### src/rtl/ram_sdp_clr_pkg.sv
// Shared types and constants for the clearable simple dual-port RAM.
package ram_sdp_clr_pkg;

  typedef enum logic {
    ST_IDLE  = 1'b0,
    ST_CLEAR = 1'b1
  } state_t;

  localparam int unsigned RDW_OLD = 0;
  localparam int unsigned RDW_NEW = 1;

endpackage

### src/rtl/ram_sdp_clr_if.sv
// User-side bus of ram_sdp_clr: clear request, write port, read port with valid.
interface ram_sdp_clr_if #(
  parameter int unsigned DATA_W = 8,
  parameter int unsigned ADDR_W = 7
);
  logic              clr;
  logic              busy;
  logic              we;
  logic [ADDR_W-1:0] waddr;
  logic [DATA_W-1:0] wdata;
  logic              rd_en;
  logic [ADDR_W-1:0] raddr;
  logic [DATA_W-1:0] rdata;
  logic              rvalid;

  modport master (
    output clr, we, waddr, wdata, rd_en, raddr,
    input  busy, rdata, rvalid
  );

  modport slave (
    input  clr, we, waddr, wdata, rd_en, raddr,
    output busy, rdata, rvalid
  );
endinterface

### src/rtl/ram_sdp_core.sv
// Bare storage array: one write port, one registered read port, selectable
// read-during-write behaviour on a same-address collision.
module ram_sdp_core
  import ram_sdp_clr_pkg::*;
#(
  parameter int unsigned DATA_W   = 8,
  parameter int unsigned ADDR_W   = 7,
  parameter int unsigned RDW_MODE = RDW_OLD
) (
  input  logic              clk,
  input  logic              rst_n,
  input  logic              we,
  input  logic [ADDR_W-1:0] waddr,
  input  logic [DATA_W-1:0] wdata,
  input  logic              re,
  input  logic [ADDR_W-1:0] raddr,
  output logic [DATA_W-1:0] rdata
);

  localparam int unsigned DEPTH       = 2 ** ADDR_W;
  localparam bit          WRITE_FIRST = (RDW_MODE == RDW_NEW);

  logic [DATA_W-1:0] mem [DEPTH];
  logic              bypass_c;

  assign bypass_c = WRITE_FIRST && we && (waddr == raddr);

  // Array contents are deliberately not reset.
  always_ff @(posedge clk) begin
    if (we) mem[waddr] <= wdata;
  end

  always_ff @(posedge clk or negedge rst_n) begin
    if (!rst_n)  rdata <= '0;
    else if (re) rdata <= bypass_c ? wdata : mem[raddr];
  end

endmodule

### src/rtl/ram_sdp_clr.sv
// Simple dual-port RAM with a zero-fill clear engine, optional output register
// and a read-valid pulse per accepted read.
module ram_sdp_clr
  import ram_sdp_clr_pkg::*;
#(
  parameter int unsigned DATA_W   = 8,
  parameter int unsigned ADDR_W   = 7,
  parameter int unsigned RDW_MODE = RDW_OLD,
  parameter int unsigned OUT_REG  = 0
) (
  input  logic          clk,
  input  logic          rst_n,
  ram_sdp_clr_if.slave  bus
);

  localparam logic [ADDR_W-1:0] LAST_PTR = '1;

  state_t            state, state_nxt;
  logic [ADDR_W-1:0] clr_ptr, clr_ptr_nxt;
  logic              busy_q, busy_nxt;
  logic              rd_v;

  logic              sweep_c;
  logic              rd_acc_c;
  logic              mem_we_c;
  logic [ADDR_W-1:0] mem_waddr_c;
  logic [DATA_W-1:0] mem_wdata_c;
  logic [DATA_W-1:0] core_rdata;

  always_ff @(posedge clk or negedge rst_n) begin
    if (!rst_n) begin
      state   <= ST_CLEAR;
      clr_ptr <= '0;
      busy_q  <= 1'b1;
    end else begin
      state   <= state_nxt;
      clr_ptr <= clr_ptr_nxt;
      busy_q  <= busy_nxt;
    end
  end

  // Sweep one word per cycle; a clr request always restarts from word 0.
  always_comb begin
    state_nxt   = state;
    clr_ptr_nxt = clr_ptr;
    case (state)
      ST_CLEAR: begin
        if (bus.clr) begin
          clr_ptr_nxt = '0;
        end else if (clr_ptr == LAST_PTR) begin
          state_nxt = ST_IDLE;
        end else begin
          clr_ptr_nxt = clr_ptr + ADDR_W'(1);
        end
      end
      ST_IDLE: begin
        if (bus.clr) begin
          state_nxt   = ST_CLEAR;
          clr_ptr_nxt = '0;
        end
      end
      default: begin
        state_nxt   = ST_CLEAR;
        clr_ptr_nxt = '0;
      end
    endcase
    busy_nxt = (state_nxt == ST_CLEAR);
  end

  assign sweep_c     = (state == ST_CLEAR);
  assign rd_acc_c    = bus.rd_en && !sweep_c;
  assign mem_we_c    = sweep_c || bus.we;
  assign mem_waddr_c = sweep_c ? clr_ptr : bus.waddr;
  assign mem_wdata_c = sweep_c ? '0 : bus.wdata;

  ram_sdp_core #(
    .DATA_W   (DATA_W),
    .ADDR_W   (ADDR_W),
    .RDW_MODE (RDW_MODE)
  ) u_core (
    .clk   (clk),
    .rst_n (rst_n),
    .we    (mem_we_c),
    .waddr (mem_waddr_c),
    .wdata (mem_wdata_c),
    .re    (rd_acc_c),
    .raddr (bus.raddr),
    .rdata (core_rdata)
  );

  always_ff @(posedge clk or negedge rst_n) begin
    if (!rst_n) rd_v <= 1'b0;
    else        rd_v <= rd_acc_c;
  end

  // Optional second stage; reset flushes any read still in flight.
  if (OUT_REG != 0) begin : g_oreg
    logic [DATA_W-1:0] rdata_q;
    logic              rvalid_q;

    always_ff @(posedge clk or negedge rst_n) begin
      if (!rst_n) begin
        rdata_q  <= '0;
        rvalid_q <= 1'b0;
      end else begin
        rvalid_q <= rd_v;
        if (rd_v) rdata_q <= core_rdata;
      end
    end

    assign bus.rdata  = rdata_q;
    assign bus.rvalid = rvalid_q;
  end else begin : g_noreg
    assign bus.rdata  = core_rdata;
    assign bus.rvalid = rd_v;
  end

  assign bus.busy = busy_q;

endmodule

### src/flat_wrapper.sv
// flat-port wrapper written by rule: the top's interface ports become plain ports
module ram_sdp_clr_flat import ram_sdp_clr_pkg::*;
#(
  parameter int unsigned DATA_W   = 8,
  parameter int unsigned ADDR_W   = 7,
  parameter int unsigned RDW_MODE = RDW_OLD,
  parameter int unsigned OUT_REG  = 0
)
  (clk, rst_n, bus_clr, bus_we, bus_waddr, bus_wdata, bus_rd_en, bus_raddr, bus_busy, bus_rdata, bus_rvalid);
  ram_sdp_clr_if #(.DATA_W(DATA_W), .ADDR_W(ADDR_W)) bus_i ();
  input  logic clk;
  input  logic rst_n;
  input wire logic [$bits(bus_i.clr)-1:0] bus_clr;
  input wire logic [$bits(bus_i.we)-1:0] bus_we;
  input wire logic [$bits(bus_i.waddr)-1:0] bus_waddr;
  input wire logic [$bits(bus_i.wdata)-1:0] bus_wdata;
  input wire logic [$bits(bus_i.rd_en)-1:0] bus_rd_en;
  input wire logic [$bits(bus_i.raddr)-1:0] bus_raddr;
  output wire logic [$bits(bus_i.busy)-1:0] bus_busy;
  output wire logic [$bits(bus_i.rdata)-1:0] bus_rdata;
  output wire logic [$bits(bus_i.rvalid)-1:0] bus_rvalid;
  assign bus_i.clr = bus_clr;
  assign bus_i.we = bus_we;
  assign bus_i.waddr = bus_waddr;
  assign bus_i.wdata = bus_wdata;
  assign bus_i.rd_en = bus_rd_en;
  assign bus_i.raddr = bus_raddr;
  assign bus_busy = bus_i.busy;
  assign bus_rdata = bus_i.rdata;
  assign bus_rvalid = bus_i.rvalid;
  ram_sdp_clr #(.DATA_W(DATA_W), .ADDR_W(ADDR_W), .RDW_MODE(RDW_MODE), .OUT_REG(OUT_REG)) u_core (.clk(clk), .rst_n(rst_n), .bus(bus_i));
endmodule
### config.mk
export PLATFORM = ihp-sg13g2
export DESIGN_NAME = ram_sdp_clr_flat
export DESIGN_NICKNAME = d
export VERILOG_FILES = /design/src/rtl/ram_sdp_clr_pkg.sv /design/src/rtl/ram_sdp_clr_if.sv /design/src/rtl/ram_sdp_core.sv /design/src/rtl/ram_sdp_clr.sv /design/src/flat_wrapper.sv
export SDC_FILE = /design/constraint.sdc
export NUM_CORES = 1
export LEC_CHECK = 0
export ABC_AREA = 1
export BUFFER_PORTS_ARGS = -buffer_cell sg13g2_buf_2
export CORE_AREA = 18 18 345 478
export CTS_CLUSTER_DIAMETER = 200
export DETAILED_ROUTE_END_ITERATION = 8
export DIE_AREA = 0 0 363 496
export GPL_TIMING_DRIVEN = 1
export PLACE_DENSITY = 0.94
export SYNTH_ARGS = -nofsm -noshare
export SYNTH_HDL_FRONTEND = slang
export SYNTH_SLANG_ARGS = --single-unit
### constraint.sdc
create_clock -name clk -period 3.6 [get_ports clk]
set_input_delay 0.36 -clock clk [delete_from_list [all_inputs] [get_ports clk]]
set_output_delay 0.36 -clock clk [all_outputs]
set_load 0.03 [all_outputs]
# Word level (Yosys, flattened, before mapping)
# Memory sizes are Yosys's and may differ from the RTL's. A register that Yosys moved wholly into a read port is not among the register bits.
# Cells that the tools add are included.
# word_totals
reg_bits	9
n_memories	1
mem_bits_rw	1024
out_inout_bits	10
input_bits	27
# mem_list
name	words	word_bits	read_ports	rd_clocked_by_memory_dff	write_ports	line_no	text
u_core.u_core.mem	128	8	1	1	1	ram_sdp_core.sv:23	logic [DATA_W-1:0] mem [DEPTH];
# op_classes
n_reduce_logical	5
add_sub_neg	1
muxes	12
bitwise_logic	1
n_eq_ne	3
# ops
op	n
7-bit two-way mux	4
7-bit case mux with 2 select lines	1
8-bit two-way mux	1
7-bit by 1-bit adder with 7-bit output (second input constant)	1
7-bit == test (second input constant)	1
1-bit two-way mux	5
3-bit inequality test (second input constant)	1
1-bit zero test	2
2-bit inequality test (second input constant)	1
1-bit case mux with 2 select lines	1
2-bit AND reduction	1
1-bit logical AND	1
1-bit logical OR	1
1-bit inverter	1

# Longest topological paths before layout
# Gate-level depths: netlist of the first run.
# logic_depth
depth_word	4
ltp_mapped	16
depth_no_buf	13

# Modules after synthesis
# From an unflattened synthesis of the first run, not the netlist that was laid out.
# unflattened
cells_unflattened	6238
hier_area_um2	99118.9
# modules_own_cells
mod	seq_area_each_um2	area_each_um2	instances	cells_each
ram_sdp_core	50556.4	98062.9	1	6147
ram_sdp_clr	440.9	1056.0	1	91

# Worst setup path before layout of the first run
# Ideal clock, no wire load.
# synth_path
kind	input port to flip-flop
startpoint	input bus_raddr[0]
endpoint	register u_core.u_core.rdata[2] (read register of u_core.u_core.mem)
setup_slack_ps	2202
required_ps	3483
arrival_ps	1281
path_buffers	5
path_stages	14
cell_sequence	buf_8 > inv_1 > buf_8 > buf_16 > buf_8 > buf_8 > nor3_1 > nand3b_1 > nand3_1 > nand3_1 > nand3_1 > nand3_1 > nand3_1 > nand2_1
# synth_lines
element	line_no	text
start: declaration	flat_wrapper.sv:18	input wire logic [$bits(bus_i.raddr)-1:0] bus_raddr;
end: declaration	ram_sdp_core.sv:17	output logic [DATA_W-1:0] rdata

==> out/qor.csv, run 1 <==
metric,value,unit
Final period util,0.7438,
Yosys top cell area share,0.5130,
"Cell Area, Synth",0.09941,sq mm
postcts setup bufs,0,
setup violators final,0,
H-tree lvl count,5,
effective utilization at floorplan,0.6659,
worst slew pin tran,0.9035,ns
Max-Cap Viols,0,
IO Pins,37,
Metal4 GRT Util,0.06443,
Worst Path Max Fanout,8,
DP Worst Slack,0.8876,ns
CTS Hold Bufs,0,
Slew HR,0.6397,
top post-synthesis cells by area,"dfrbpq_1 51%, nand2_1 11%, o21ai_1 10%, buf_8 6.4%, nand3_1 5.6%",
layout overhead on the synthesized area,11.18,%
Post-Syn Area per Cell,16.04,sq um
sequential area share after synthesis,0.5130,
Final nets,7604,
Worst setup SP type,primary input,
Leak Pwr,3340,nW
max-fanout violation count,1,
clk slew on worst S/H paths,0.03,ns
CP Class,in -> reg,
pwr dens,254.7,mW/mm^2
Metal3 usage in global routing,0.2358,
die area,0.1800,sq mm
Die Wd,363,microns
1st-iter DRT viols,7191,
GR peak layer,Metal2,
detailed-route wire length per cell,34.52,microns
grt Metal2 use,0.4667,
Cell Count Post-Placement,7395,
diode count,0,
post-layout min period,2.678,ns
Num CTS Buffers,180,
CTS tree,done,
Hold Fails Final Rpt,0,
FILL cells,5198,
Final Non-Filler Cells,7580,
Detailed Routing Iterations Pass 1,5,
Die Y,496,microns
vias in the first global route,50180,
Hold WS,0.1295,ns
final worst slack,0.9225,ns
antenna violations before repair,0,
Critical Path AT,2.95,ns
leading area contributor after synthesis,dfrbpq_1,
Setup TNS,0,ns
GRT overflow,0,
Critical Path End Type,flip-flop,
largest net degree at the start of global routing,17,
Final ANT Viol Nets,0,
Synth top cells by count,"1548 x nand2_1, 1145 x o21ai_1, 1041 x dfrbpq_1",
CP Data Required Time,3.87,ns
Fin Clk Skew,0.01968,ns
post-CTS sizing,0,
via/cell ratio,7.194,
share of layout cells above drive strength 1,0.04960,
Skew-Pair Late Insertion Delay,0.41,ns
maximum clock frequency,373.5,MHz
Rows,121,
global placer's final weighted congestion,0.5223,
Peak supply drop,0.02081,V
Detailed Route WL,261600,microns
Power Total,28.14,mW
first-pass GRT wire length,389600,microns
global-route usage over all layers,0.1842,
CORE AREA,0.1493,sq mm
n_taps,0,
DRC viols,0,
DP HPWL,158000,microns
status,"finished, violations left",
clk sinks,1041,
"count leader, synth",nand2_1,
count of cell types in the netlist,25,
Slew Limit Fails,0,
root buffer cell,buf_16,
failing checks,max-fanout violations,
Post-synth top flop,dfrbpq_1,
Synth Instances,6199,
register bit total from synthesis,1041,
deepest clock path buffer count,4,
DR vias,54530,
Yosys warnings,1,
I/O Buffers,36,
Min-Delay Path Class,in -> reg,
RSZ-0062 raised after global routing,no,
where the power goes:
part           switching (mW)  internal (mW)
registers              0.0299           15.7
clock network            3.80           7.44
logic                   0.847          0.280
path summary, 6_finish.rpt:
path / from / endpoint / slack, ns / cells after the start
max reg2reg: u_core.state / u_core.u_core.mem[47][2] / 0.94 / 12
max in group asynchronous: rst_n / u_core.u_core.rdata[4] / 3.01 / 2
min reg2reg: u_core.u_core.mem[37][6] / u_core.u_core.mem[37][6] / 0.28 / 2
min in group asynchronous: rst_n / u_core.bus.rvalid / 0.15 / 1
min: bus_clr / u_core.clr_ptr[5] / 0.13 / 2
max: bus_raddr[0] / u_core.u_core.rdata[3] / 0.92 / 16
through the flow:
step	utilization	instance area (sq um)
4_1_cts	0.7403	110500
3_5_place_dp	0.6844	102200
3_3_place_gp	0.6844	102200
6_report	0.7403	110500
2_1_floorplan	-	106800
5_1_grt	0.7403	110500
sequential cells by signal, summed over array words and instances (netlist names):
signal,count
u_core.u_core.mem,1024
u_core.u_core.rdata,8
u_core.clr_ptr,7
u_core.bus.rvalid,1
u_core.state,1
cell families after synthesis:
group	Yosys count	synth area share
AOI/OAI and AO/OA	1329	0.1219
other	1	0.00007301
DFF	1041	0.5130
and+or+nand+nor	2947	0.2437
buffers and inverters	881	0.1214
final cells by class:
class,instances,area [sq um],share of cell area
inverters,235,1308,0.01184
multi-input cells,4276,36340,0.3288
repair buffers,819,6091,0.05511
clock inverters,1,5.443,0.00004925
flip-flops and latches,1041,51000,0.4614
clock buffers,184,8346,0.07552
tie cells,1024,7432,0.06724
cells in the final DEF (no fill, tap or decap), types with 98 or more instances in the layout:
| cell type | synthesis | final |
|---|---|---|
| o21ai_1 | 1145 | 1145 |
| inv_1 | 225 | 226 |
| nand3b_1 | 130 | 130 |
| nand2_2 | 98 | 98 |
| nor2_1 | 211 | 211 |
| a21oi_1 | 172 | 172 |
| nand2b_1 | 298 | 298 |
| buf_16 | 7 | 184 |
| nand2_1 | 1548 | 1548 |
| dfrbpq_1 | 1041 | 1041 |
| tiehi | 1 | 1024 |
| buf_1 | 114 | 760 |
| nand3_1 | 614 | 614 |
routing by layer:
| layer | vias up | wire length, microns |
|---|---|---|
| Metal1 | 22820 | - |
| Metal2 | 25160 | 112700 |
| Metal3 | 6363 | 95340 |
| Metal4 | 194 | 52280 |
| Metal5 | - | 1347 |
critical path, cell delays in order:
cell and delay (ns):
buf_2 0.11, buf_1 0.16, buf_1 0.25, buf_1 0.21
buf_1 0.28, buf_1 0.26, buf_1 0.20, nand3_1 0.16
nand3_1 0.10, nand3_1 0.14, nand2_1 0.10, nand2_1 0.10
nand3_1 0.08, nand3_1 0.23, nand3_1 0.11, nand2_1 0.07
Power figures use the tool's default switching activity.
==> run 2, diff against run 1 <==
--- a/config.mk
+++ b/config.mk
@@ -7,12 +7,12 @@
 export LEC_CHECK = 0
 export ABC_AREA = 1
 export BUFFER_PORTS_ARGS = -buffer_cell sg13g2_buf_2
-export CORE_AREA = 18 18 345 478
+export CORE_AREA = 18 18 355 493
 export CTS_CLUSTER_DIAMETER = 200
 export DETAILED_ROUTE_END_ITERATION = 8
-export DIE_AREA = 0 0 363 496
+export DIE_AREA = 0 0 373 511
 export GPL_TIMING_DRIVEN = 1
-export PLACE_DENSITY = 0.94
+export PLACE_DENSITY = 0.89
 export SYNTH_ARGS = -nofsm -noshare
 export SYNTH_HDL_FRONTEND = slang
 export SYNTH_SLANG_ARGS = --single-unit
==> constraint.sdc (replaced) <==
create_clock -name clk -period 2.8 [get_ports clk]
set_input_delay 0.28 -clock clk [delete_from_list [all_inputs] [get_ports clk]]
set_output_delay 0.28 -clock clk [all_outputs]
set_load 0.03 [all_outputs]
==> out/qor.csv, run 2 (same netlist as run 1, synthesis figures left out) <==
metric,value,unit,change
sequential power share,0.564,,+0.004
logic gate share of total power,0.038,,-0.002
RSZ-0062 raised after global routing,no,,
"commonest non-fill, non-tap cells in the layout","1548 x nand2_1, 1145 x o21ai_1, 1041 x dfrbpq_1, 1024 x tiehi, 746 x buf_1",,
Final Cell Area,0.1110,sq mm,+0.46%
setup violators final,0,,unchanged
Metal3 wire len,83210,microns,-13%
Critical-path top delay cell,nor2_1,,
Pint,30.18,mW,+29%
clk slew on worst S/H paths,0.03,ns,about the same
postcts setup bufs,0,,unchanged
crit-path cells,inv_4 > buf_1 > a21oi_2 > o21ai_1 > nor2_1 > buf_1 > nand2_2 > buf_1 > buf_1 > o21ai_1,,
root buffer cell,buf_16,,
Worst setup SP type,flip-flop,,
Max-Cap Viols,0,,unchanged
max reg flops,1024,,unchanged
CP Data Required Time,3.07,ns,-0.80 ns
Die Y,511,microns,+3.0%
Min-Delay Path Class,in -> async,,
Slew HR,0.7629,,+0.1232
Skew-Pair Late Insertion Delay,0.42,ns,about the same
die area,0.1906,sq mm,+5.9%
first-pass GRT wire length,336500,microns,-14%
Num CTS Buffers,180,,unchanged
CP Class,reg -> reg,,
Leak Pwr,3740,nW,+12%
post-layout min period,2.474,ns,
IO Pins,37,,unchanged
Detailed Route WL,225400,microns,-14%
Critical Path AT,2.74,ns,-0.21 ns
reg2reg start,u_core.state,,
Metal4 WL,33030,microns,-37%
Fin Clk Skew,0.01819,ns,-0.001493 ns
clk sinks,1041,,unchanged
global-route usage over all layers,0.1501,,-0.03409
GRT overflow,0,,unchanged
DP HPWL,163100,microns,+3.2%
Clk network pwr share,0.398,,-0.002
H-tree lvl count,5,,unchanged
max-fanout violation count,1,,unchanged
global placer's final weighted congestion,0.5748,,+10%
"commonest non-fill, non-tap cell in the layout",nand2_1,,
Worst Path Max Fanout,8,,unchanged
post-CTS sizing,0,,unchanged
Final period util,0.8837,,
detailed-route wire length per cell,29.58,microns,-14%
Rows,125,,+3.3%
Detailed Routing Iterations Pass 1,5,,unchanged
critical path's top delay family,buffers and inverters,,
Final nets,7644,,+0.53%
deepest clock path buffer count,4,,unchanged
via/cell ratio,6.481,,-9.9%
I/O Buffers,36,,unchanged
fin util,0.6984,,-0.04194
DRC viols,0,,unchanged
critical path startpoint,u_core.state,,
n_taps,0,,unchanged
Setup TNS,0,ns,unchanged
status,"finished, violations left",,
Critical Path End Type,flip-flop,,
vias in the first global route,45610,,-9.1%
net switching power,5.766,mW,+23%
Hold Fails Final Rpt,0,,unchanged
CTS tree,done,,
Slew Limit Fails,0,,unchanged
layout overhead on the synthesized area,11.69,%,
failing checks,max-fanout violations,,
worst slew pin tran,0.5945,ns,-0.3090 ns
Peak supply drop,0.01329,V,-36%
CTS Hold Bufs,1,,+1
"most used cell, CP",buf_1,,
pwr dens,323.8,mW/mm^2,+27%
Metal2 Wirelength,108700,microns,-3.5%
Die Wd,373,microns,+2.8%
CORE AREA,0.1590,sq mm,+6.5%
Critical Path Max Stage Delay,0.50,ns,+0.22 ns
largest register by flop count,u_core.u_core.mem,,
1st-iter DRT viols,4512,,-37%
effective utilization at floorplan,0.6253,,-0.04062
diode count,0,,unchanged
sw frac,0.1604,,-0.005961
Final ANT Viol Nets,0,,unchanged
DR vias,49380,,-9.4%
Post-DP Area,0.1027,sq mm,+0.48%
worst path bufs/invs,5,,-2
antenna violations before repair,0,,unchanged
maximum clock frequency,404.2,MHz,
largest net degree at the start of global routing,17,,unchanged
Max Used Layer,Metal5,,
share of layout cells above drive strength 1,0.05630,,+0.006695
biggest regs,"u_core.u_core.mem (1024), u_core.u_core.rdata (8), u_core.clr_ptr (7)",,
run 2: changes by cell type in the layout (fill, tap and decap cells not counted):
cell / before / now
dlygate4sd3_1: 0 / 1
buf_1: 760 / 746
buf_8: 2 / 7
buf_2: 55 / 95
buf_4: 2 / 10
run 2: layout make-up:
cell class | instances | area (sq um)
Sequential cell | 1041 | 51000
Fill cell | 6843 | 47960
Multi-Input combinational cell | 4276 | 36340
Clock buffer | 184 | 8346
Tie cell | 1024 | 7432
Timing Repair Buffer | 859 | 6603
Inverter | 235 | 1308
Clock inverter | 1 | 5.443
run 2: power groups by stage:
stage / logic, mW / registers, mW / clock network [mW]
CTS: 1.32 / 20.3 / 14.2
finish: 1.38 / 20.3 / 14.3
detailed placement: 1.29 / 20.4 / 0
floorplan: 1.02 / 20.4 / 0
global route: 1.51 / 20.3 / 14.8
global placement: 1.27 / 20.4 / 0
run 2: path summary, 6_finish.rpt:
kind                                             end  slack [ns]  cells past startpoint
max                        u_core.u_core.mem[116][6]        0.33                     10
min                                u_core.clr_ptr[2]        0.14                      1
max reg2reg                u_core.u_core.mem[116][6]        0.33                     10
min reg2reg                 u_core.u_core.mem[11][3]        0.29                      2
max in group asynchronous     u_core.u_core.rdata[1]        1.96                      3
min in group clk                   u_core.bus.rvalid        0.22                      3
run 2: worst register-to-register path: cells and delay by family, from the launching register on:
kind | cells | stage delay (ns)
AO/OA/AOI/OAI | 3 | 0.36
buffers and inverters | 5 | 1.02
flip-flops | 1 | 0.32
AND/OR/NAND/NOR | 2 | 0.64
run 2: through the flow:
stage                     hold WS, ns  instances  worst slack, ns  power, mW
after floorplan                0.2644       7222            1.482      21.44
after global routing          0.03897       7620           0.1802      36.53
after CTS                     0.03667       7620           0.3805      35.82
final                          0.1428       7620           0.3258      35.95
after detailed placement       0.2790       7434           0.4545      21.72
after global placement         0.2743       7434           0.4646      21.70
run 2: layer usage:
layer	vias to the layer above	track usage
Metal1	22890	-
Metal2	22780	0.3906
Metal3	3646	0.1958
Metal4	60	0.03651
Metal5	-	0
==> run 3, diff against run 2 <==
--- a/config.mk
+++ b/config.mk
@@ -7,12 +7,13 @@
 export LEC_CHECK = 0
 export ABC_AREA = 1
 export BUFFER_PORTS_ARGS = -buffer_cell sg13g2_buf_2
-export CORE_AREA = 18 18 355 493
+export CAP_MARGIN = 0
+export CORE_AREA = 18 18 396 550
 export CTS_CLUSTER_DIAMETER = 200
 export DETAILED_ROUTE_END_ITERATION = 8
-export DIE_AREA = 0 0 373 511
+export DIE_AREA = 0 0 414 568
 export GPL_TIMING_DRIVEN = 1
-export PLACE_DENSITY = 0.89
+export PLACE_DENSITY = 0.75
 export SYNTH_ARGS = -nofsm -noshare
 export SYNTH_HDL_FRONTEND = slang
 export SYNTH_SLANG_ARGS = --single-unit
==> out/qor.csv, run 3 (same netlist as run 1, synthesis figures left out) <==
metric,value,unit,change
status,"finished, violations left",,
failing checks,max-fanout violations,,
R2R cell count,11,,+1
die area,0.2352,sq mm,+23%
final worst slack,0.6070,ns,+0.2813 ns
Slew Limit Fails,0,,unchanged
worst reg2reg setup slack,0.61,ns,+0.28 ns
RSZ-0062 raised after global routing,no,,
biggest regs,"u_core.u_core.mem (1024), u_core.u_core.rdata (8), u_core.clr_ptr (7)",,
r2r endpoint,u_core.u_core.mem[100][7],,
net switching power,5.702,mW,-1.1%
IO Pins,37,,unchanged
Final Cell Area,0.1115,sq mm,+0.39%
Slew HR,0.7696,,+0.006647
antenna violations before repair,2,,+2
Num CTS Buffers,180,,unchanged
share of layout cells above drive strength 1,0.06004,,+0.003745
hold wc startpoint,bus_raddr[5],,
Fin Clk Skew,0.02638,ns,+0.008186 ns
1st-iter DRT viols,3430,,-24%
Metal4 WL,16500,microns,-50%
Hold WS,0.2455,ns,+0.1027 ns
I/O Buffers,36,,unchanged
effective utilization at floorplan,0.4973,,-0.1280
Max-Cap Viols,0,,unchanged
largest net degree at the start of global routing,17,,unchanged
Pint,30.18,mW,about the same
reg2reg start,u_core.state,,
Detailed Route WL,213200,microns,-5.4%
Critical Path AT,2.48,ns,-0.26 ns
Die Wd,414,microns,+11%
Metal2 Wirelength,111300,microns,+2.4%
hold depth,4,,
diode count,0,,unchanged
sequential power share,0.565,,about the same
Final nets,7685,,+0.54%
DRC viols,0,,unchanged
largest register by flop count,u_core.u_core.mem,,
CP Class,reg -> reg,,
Worst Path Max Fanout,8,,unchanged
CORE AREA,0.1999,sq mm,+26%
Die Y,568,microns,+11%
CTS Hold Bufs,2,,+1
Detailed Routing Iterations Pass 1,5,,unchanged
Worst Hold Path EP,u_core.u_core.rdata[2],,
Final Non-Filler Cells,7661,,+0.54%
Cell Count Post-Placement,7474,,+0.54%
Min-Delay Path Class,in -> reg,,
"commonest non-fill, non-tap cells in the layout","1548 x nand2_1, 1145 x o21ai_1, 1041 x dfrbpq_1, 1024 x tiehi, 755 x buf_1",,
DP HPWL,162900,microns,-0.16%
"commonest non-fill, non-tap cell in the layout",nand2_1,,
Peak supply drop,0.01019,V,-23%
Worst setup SP type,flip-flop,,
sw frac,0.1589,,-0.001542
DR vias,46590,,-5.7%
Skew-Pair Late Insertion Delay,0.43,ns,about the same
Rows,140,,+12%
post-layout min period,2.193,ns,-0.2813 ns
postcts setup bufs,0,,unchanged
max reg flops,1024,,unchanged
deepest clock path buffer count,4,,unchanged
Clk network pwr share,0.398,,about the same
Hold Fails Final Rpt,0,,unchanged
H-tree lvl count,5,,unchanged
Post-DP Area,0.1031,sq mm,+0.40%
max-fanout violation count,1,,unchanged
post-CTS sizing,0,,unchanged
root buffer cell,buf_16,,
maximum clock frequency,456.0,MHz,+13%
pwr dens,322.0,mW/mm^2,-0.54%
Setup TNS,0,ns,unchanged
Metal3 wire len,85260,microns,+2.5%
detailed-route wire length per cell,27.83,microns,-5.9%
logic gate share of total power,0.038,,about the same
CTS tree,done,,
CP Data Required Time,3.09,ns,+0.02 ns
GRT overflow,0,,unchanged
Critical Path End Type,flip-flop,,
DP Worst Slack,0.5098,ns,+0.05527 ns
global-route usage over all layers,0.1152,,-0.03488
via/cell ratio,6.082,,-6.2%
n_taps,0,,unchanged
global placer's final weighted congestion,0.5031,,-12%
Final period util,0.7832,,-0.1005
worst slew pin tran,0.5778,ns,-0.01667 ns
first-pass GRT wire length,320000,microns,-4.9%
clk sinks,1041,,unchanged
vias in the first global route,44430,,-2.6%
Leak Pwr,6091,nW,+63%
Final ANT Viol Nets,0,,unchanged
layout overhead on the synthesized area,12.12,%,
clk slew on worst S/H paths,0.03,ns,about the same
setup violators final,0,,unchanged
-- run 3: changes by cell type in the layout (fill, tap and decap cells not counted), sizes merged --
cell	delta
dlygate4sd3	+1
buf	+40
-- run 3: through the flow --
step	power (mW)	util
floorplan	21.44	-
global placement	21.71	0.5156
detailed placement	21.72	0.5156
CTS	35.84	0.5575
global route	36.58	0.5575
finish	35.89	0.5575
-- run 3: cell type report --
type | instances | area (sq um)
Inverter | 235 | 1308
Clock buffer | 184 | 8346
Clock inverter | 1 | 5.443
Fill cell | 10930 | 88450
Tie cell | 1024 | 7432
Sequential cell | 1041 | 51000
Multi-Input combinational cell | 4276 | 36340
Timing Repair Buffer | 900 | 7031
-- run 3: power groups by stage --
stage	sequential [mW]	clock (mW)	combinational [mW]
6_report	20.3	14.3	1.35
3_3_place_gp	20.4	0	1.28
2_1_floorplan	20.4	0	1.02
3_5_place_dp	20.4	0	1.29
4_1_cts	20.3	14.3	1.30
5_1_grt	20.3	14.8	1.49
-- run 3: metal layers --
metal	share of wire	global-route usage	vias to the layer above
Metal1	-	-	23000
Metal2	0.52	0.2998	21670
Metal3	0.40	0.1654	1902
Metal5	0.00053	0.00007202	-
Metal4	0.077	0.009768	24
-- run 3: critical path, stage by stage (launching register included) --
cell      delay (ns)
dfrbpq_1        0.24
buf_1           0.19
nand2_1         0.07
inv_1           0.05
a21oi_2         0.17
nand2_2         0.24
nor2_1          0.44
buf_1           0.21
nand2_2         0.13
buf_1           0.18
nand2_1         0.08
o21ai_1         0.05
-- run 3: worst max path at each step --
stage / startpoint / to / slack [ns]
6_report: u_core.state / u_core.u_core.mem[100][7] / 0.61
3_3_place_gp: bus_raddr[0] / u_core.u_core.rdata[1] / 0.52
4_1_cts: u_core.state / u_core.u_core.mem[103][4] / 0.53
3_5_place_dp: bus_raddr[0] / u_core.u_core.rdata[1] / 0.51
2_1_floorplan: bus_raddr[0] / u_core.u_core.rdata[2] / 1.48
5_1_grt: u_core.state / u_core.u_core.mem[95][2] / 0.37
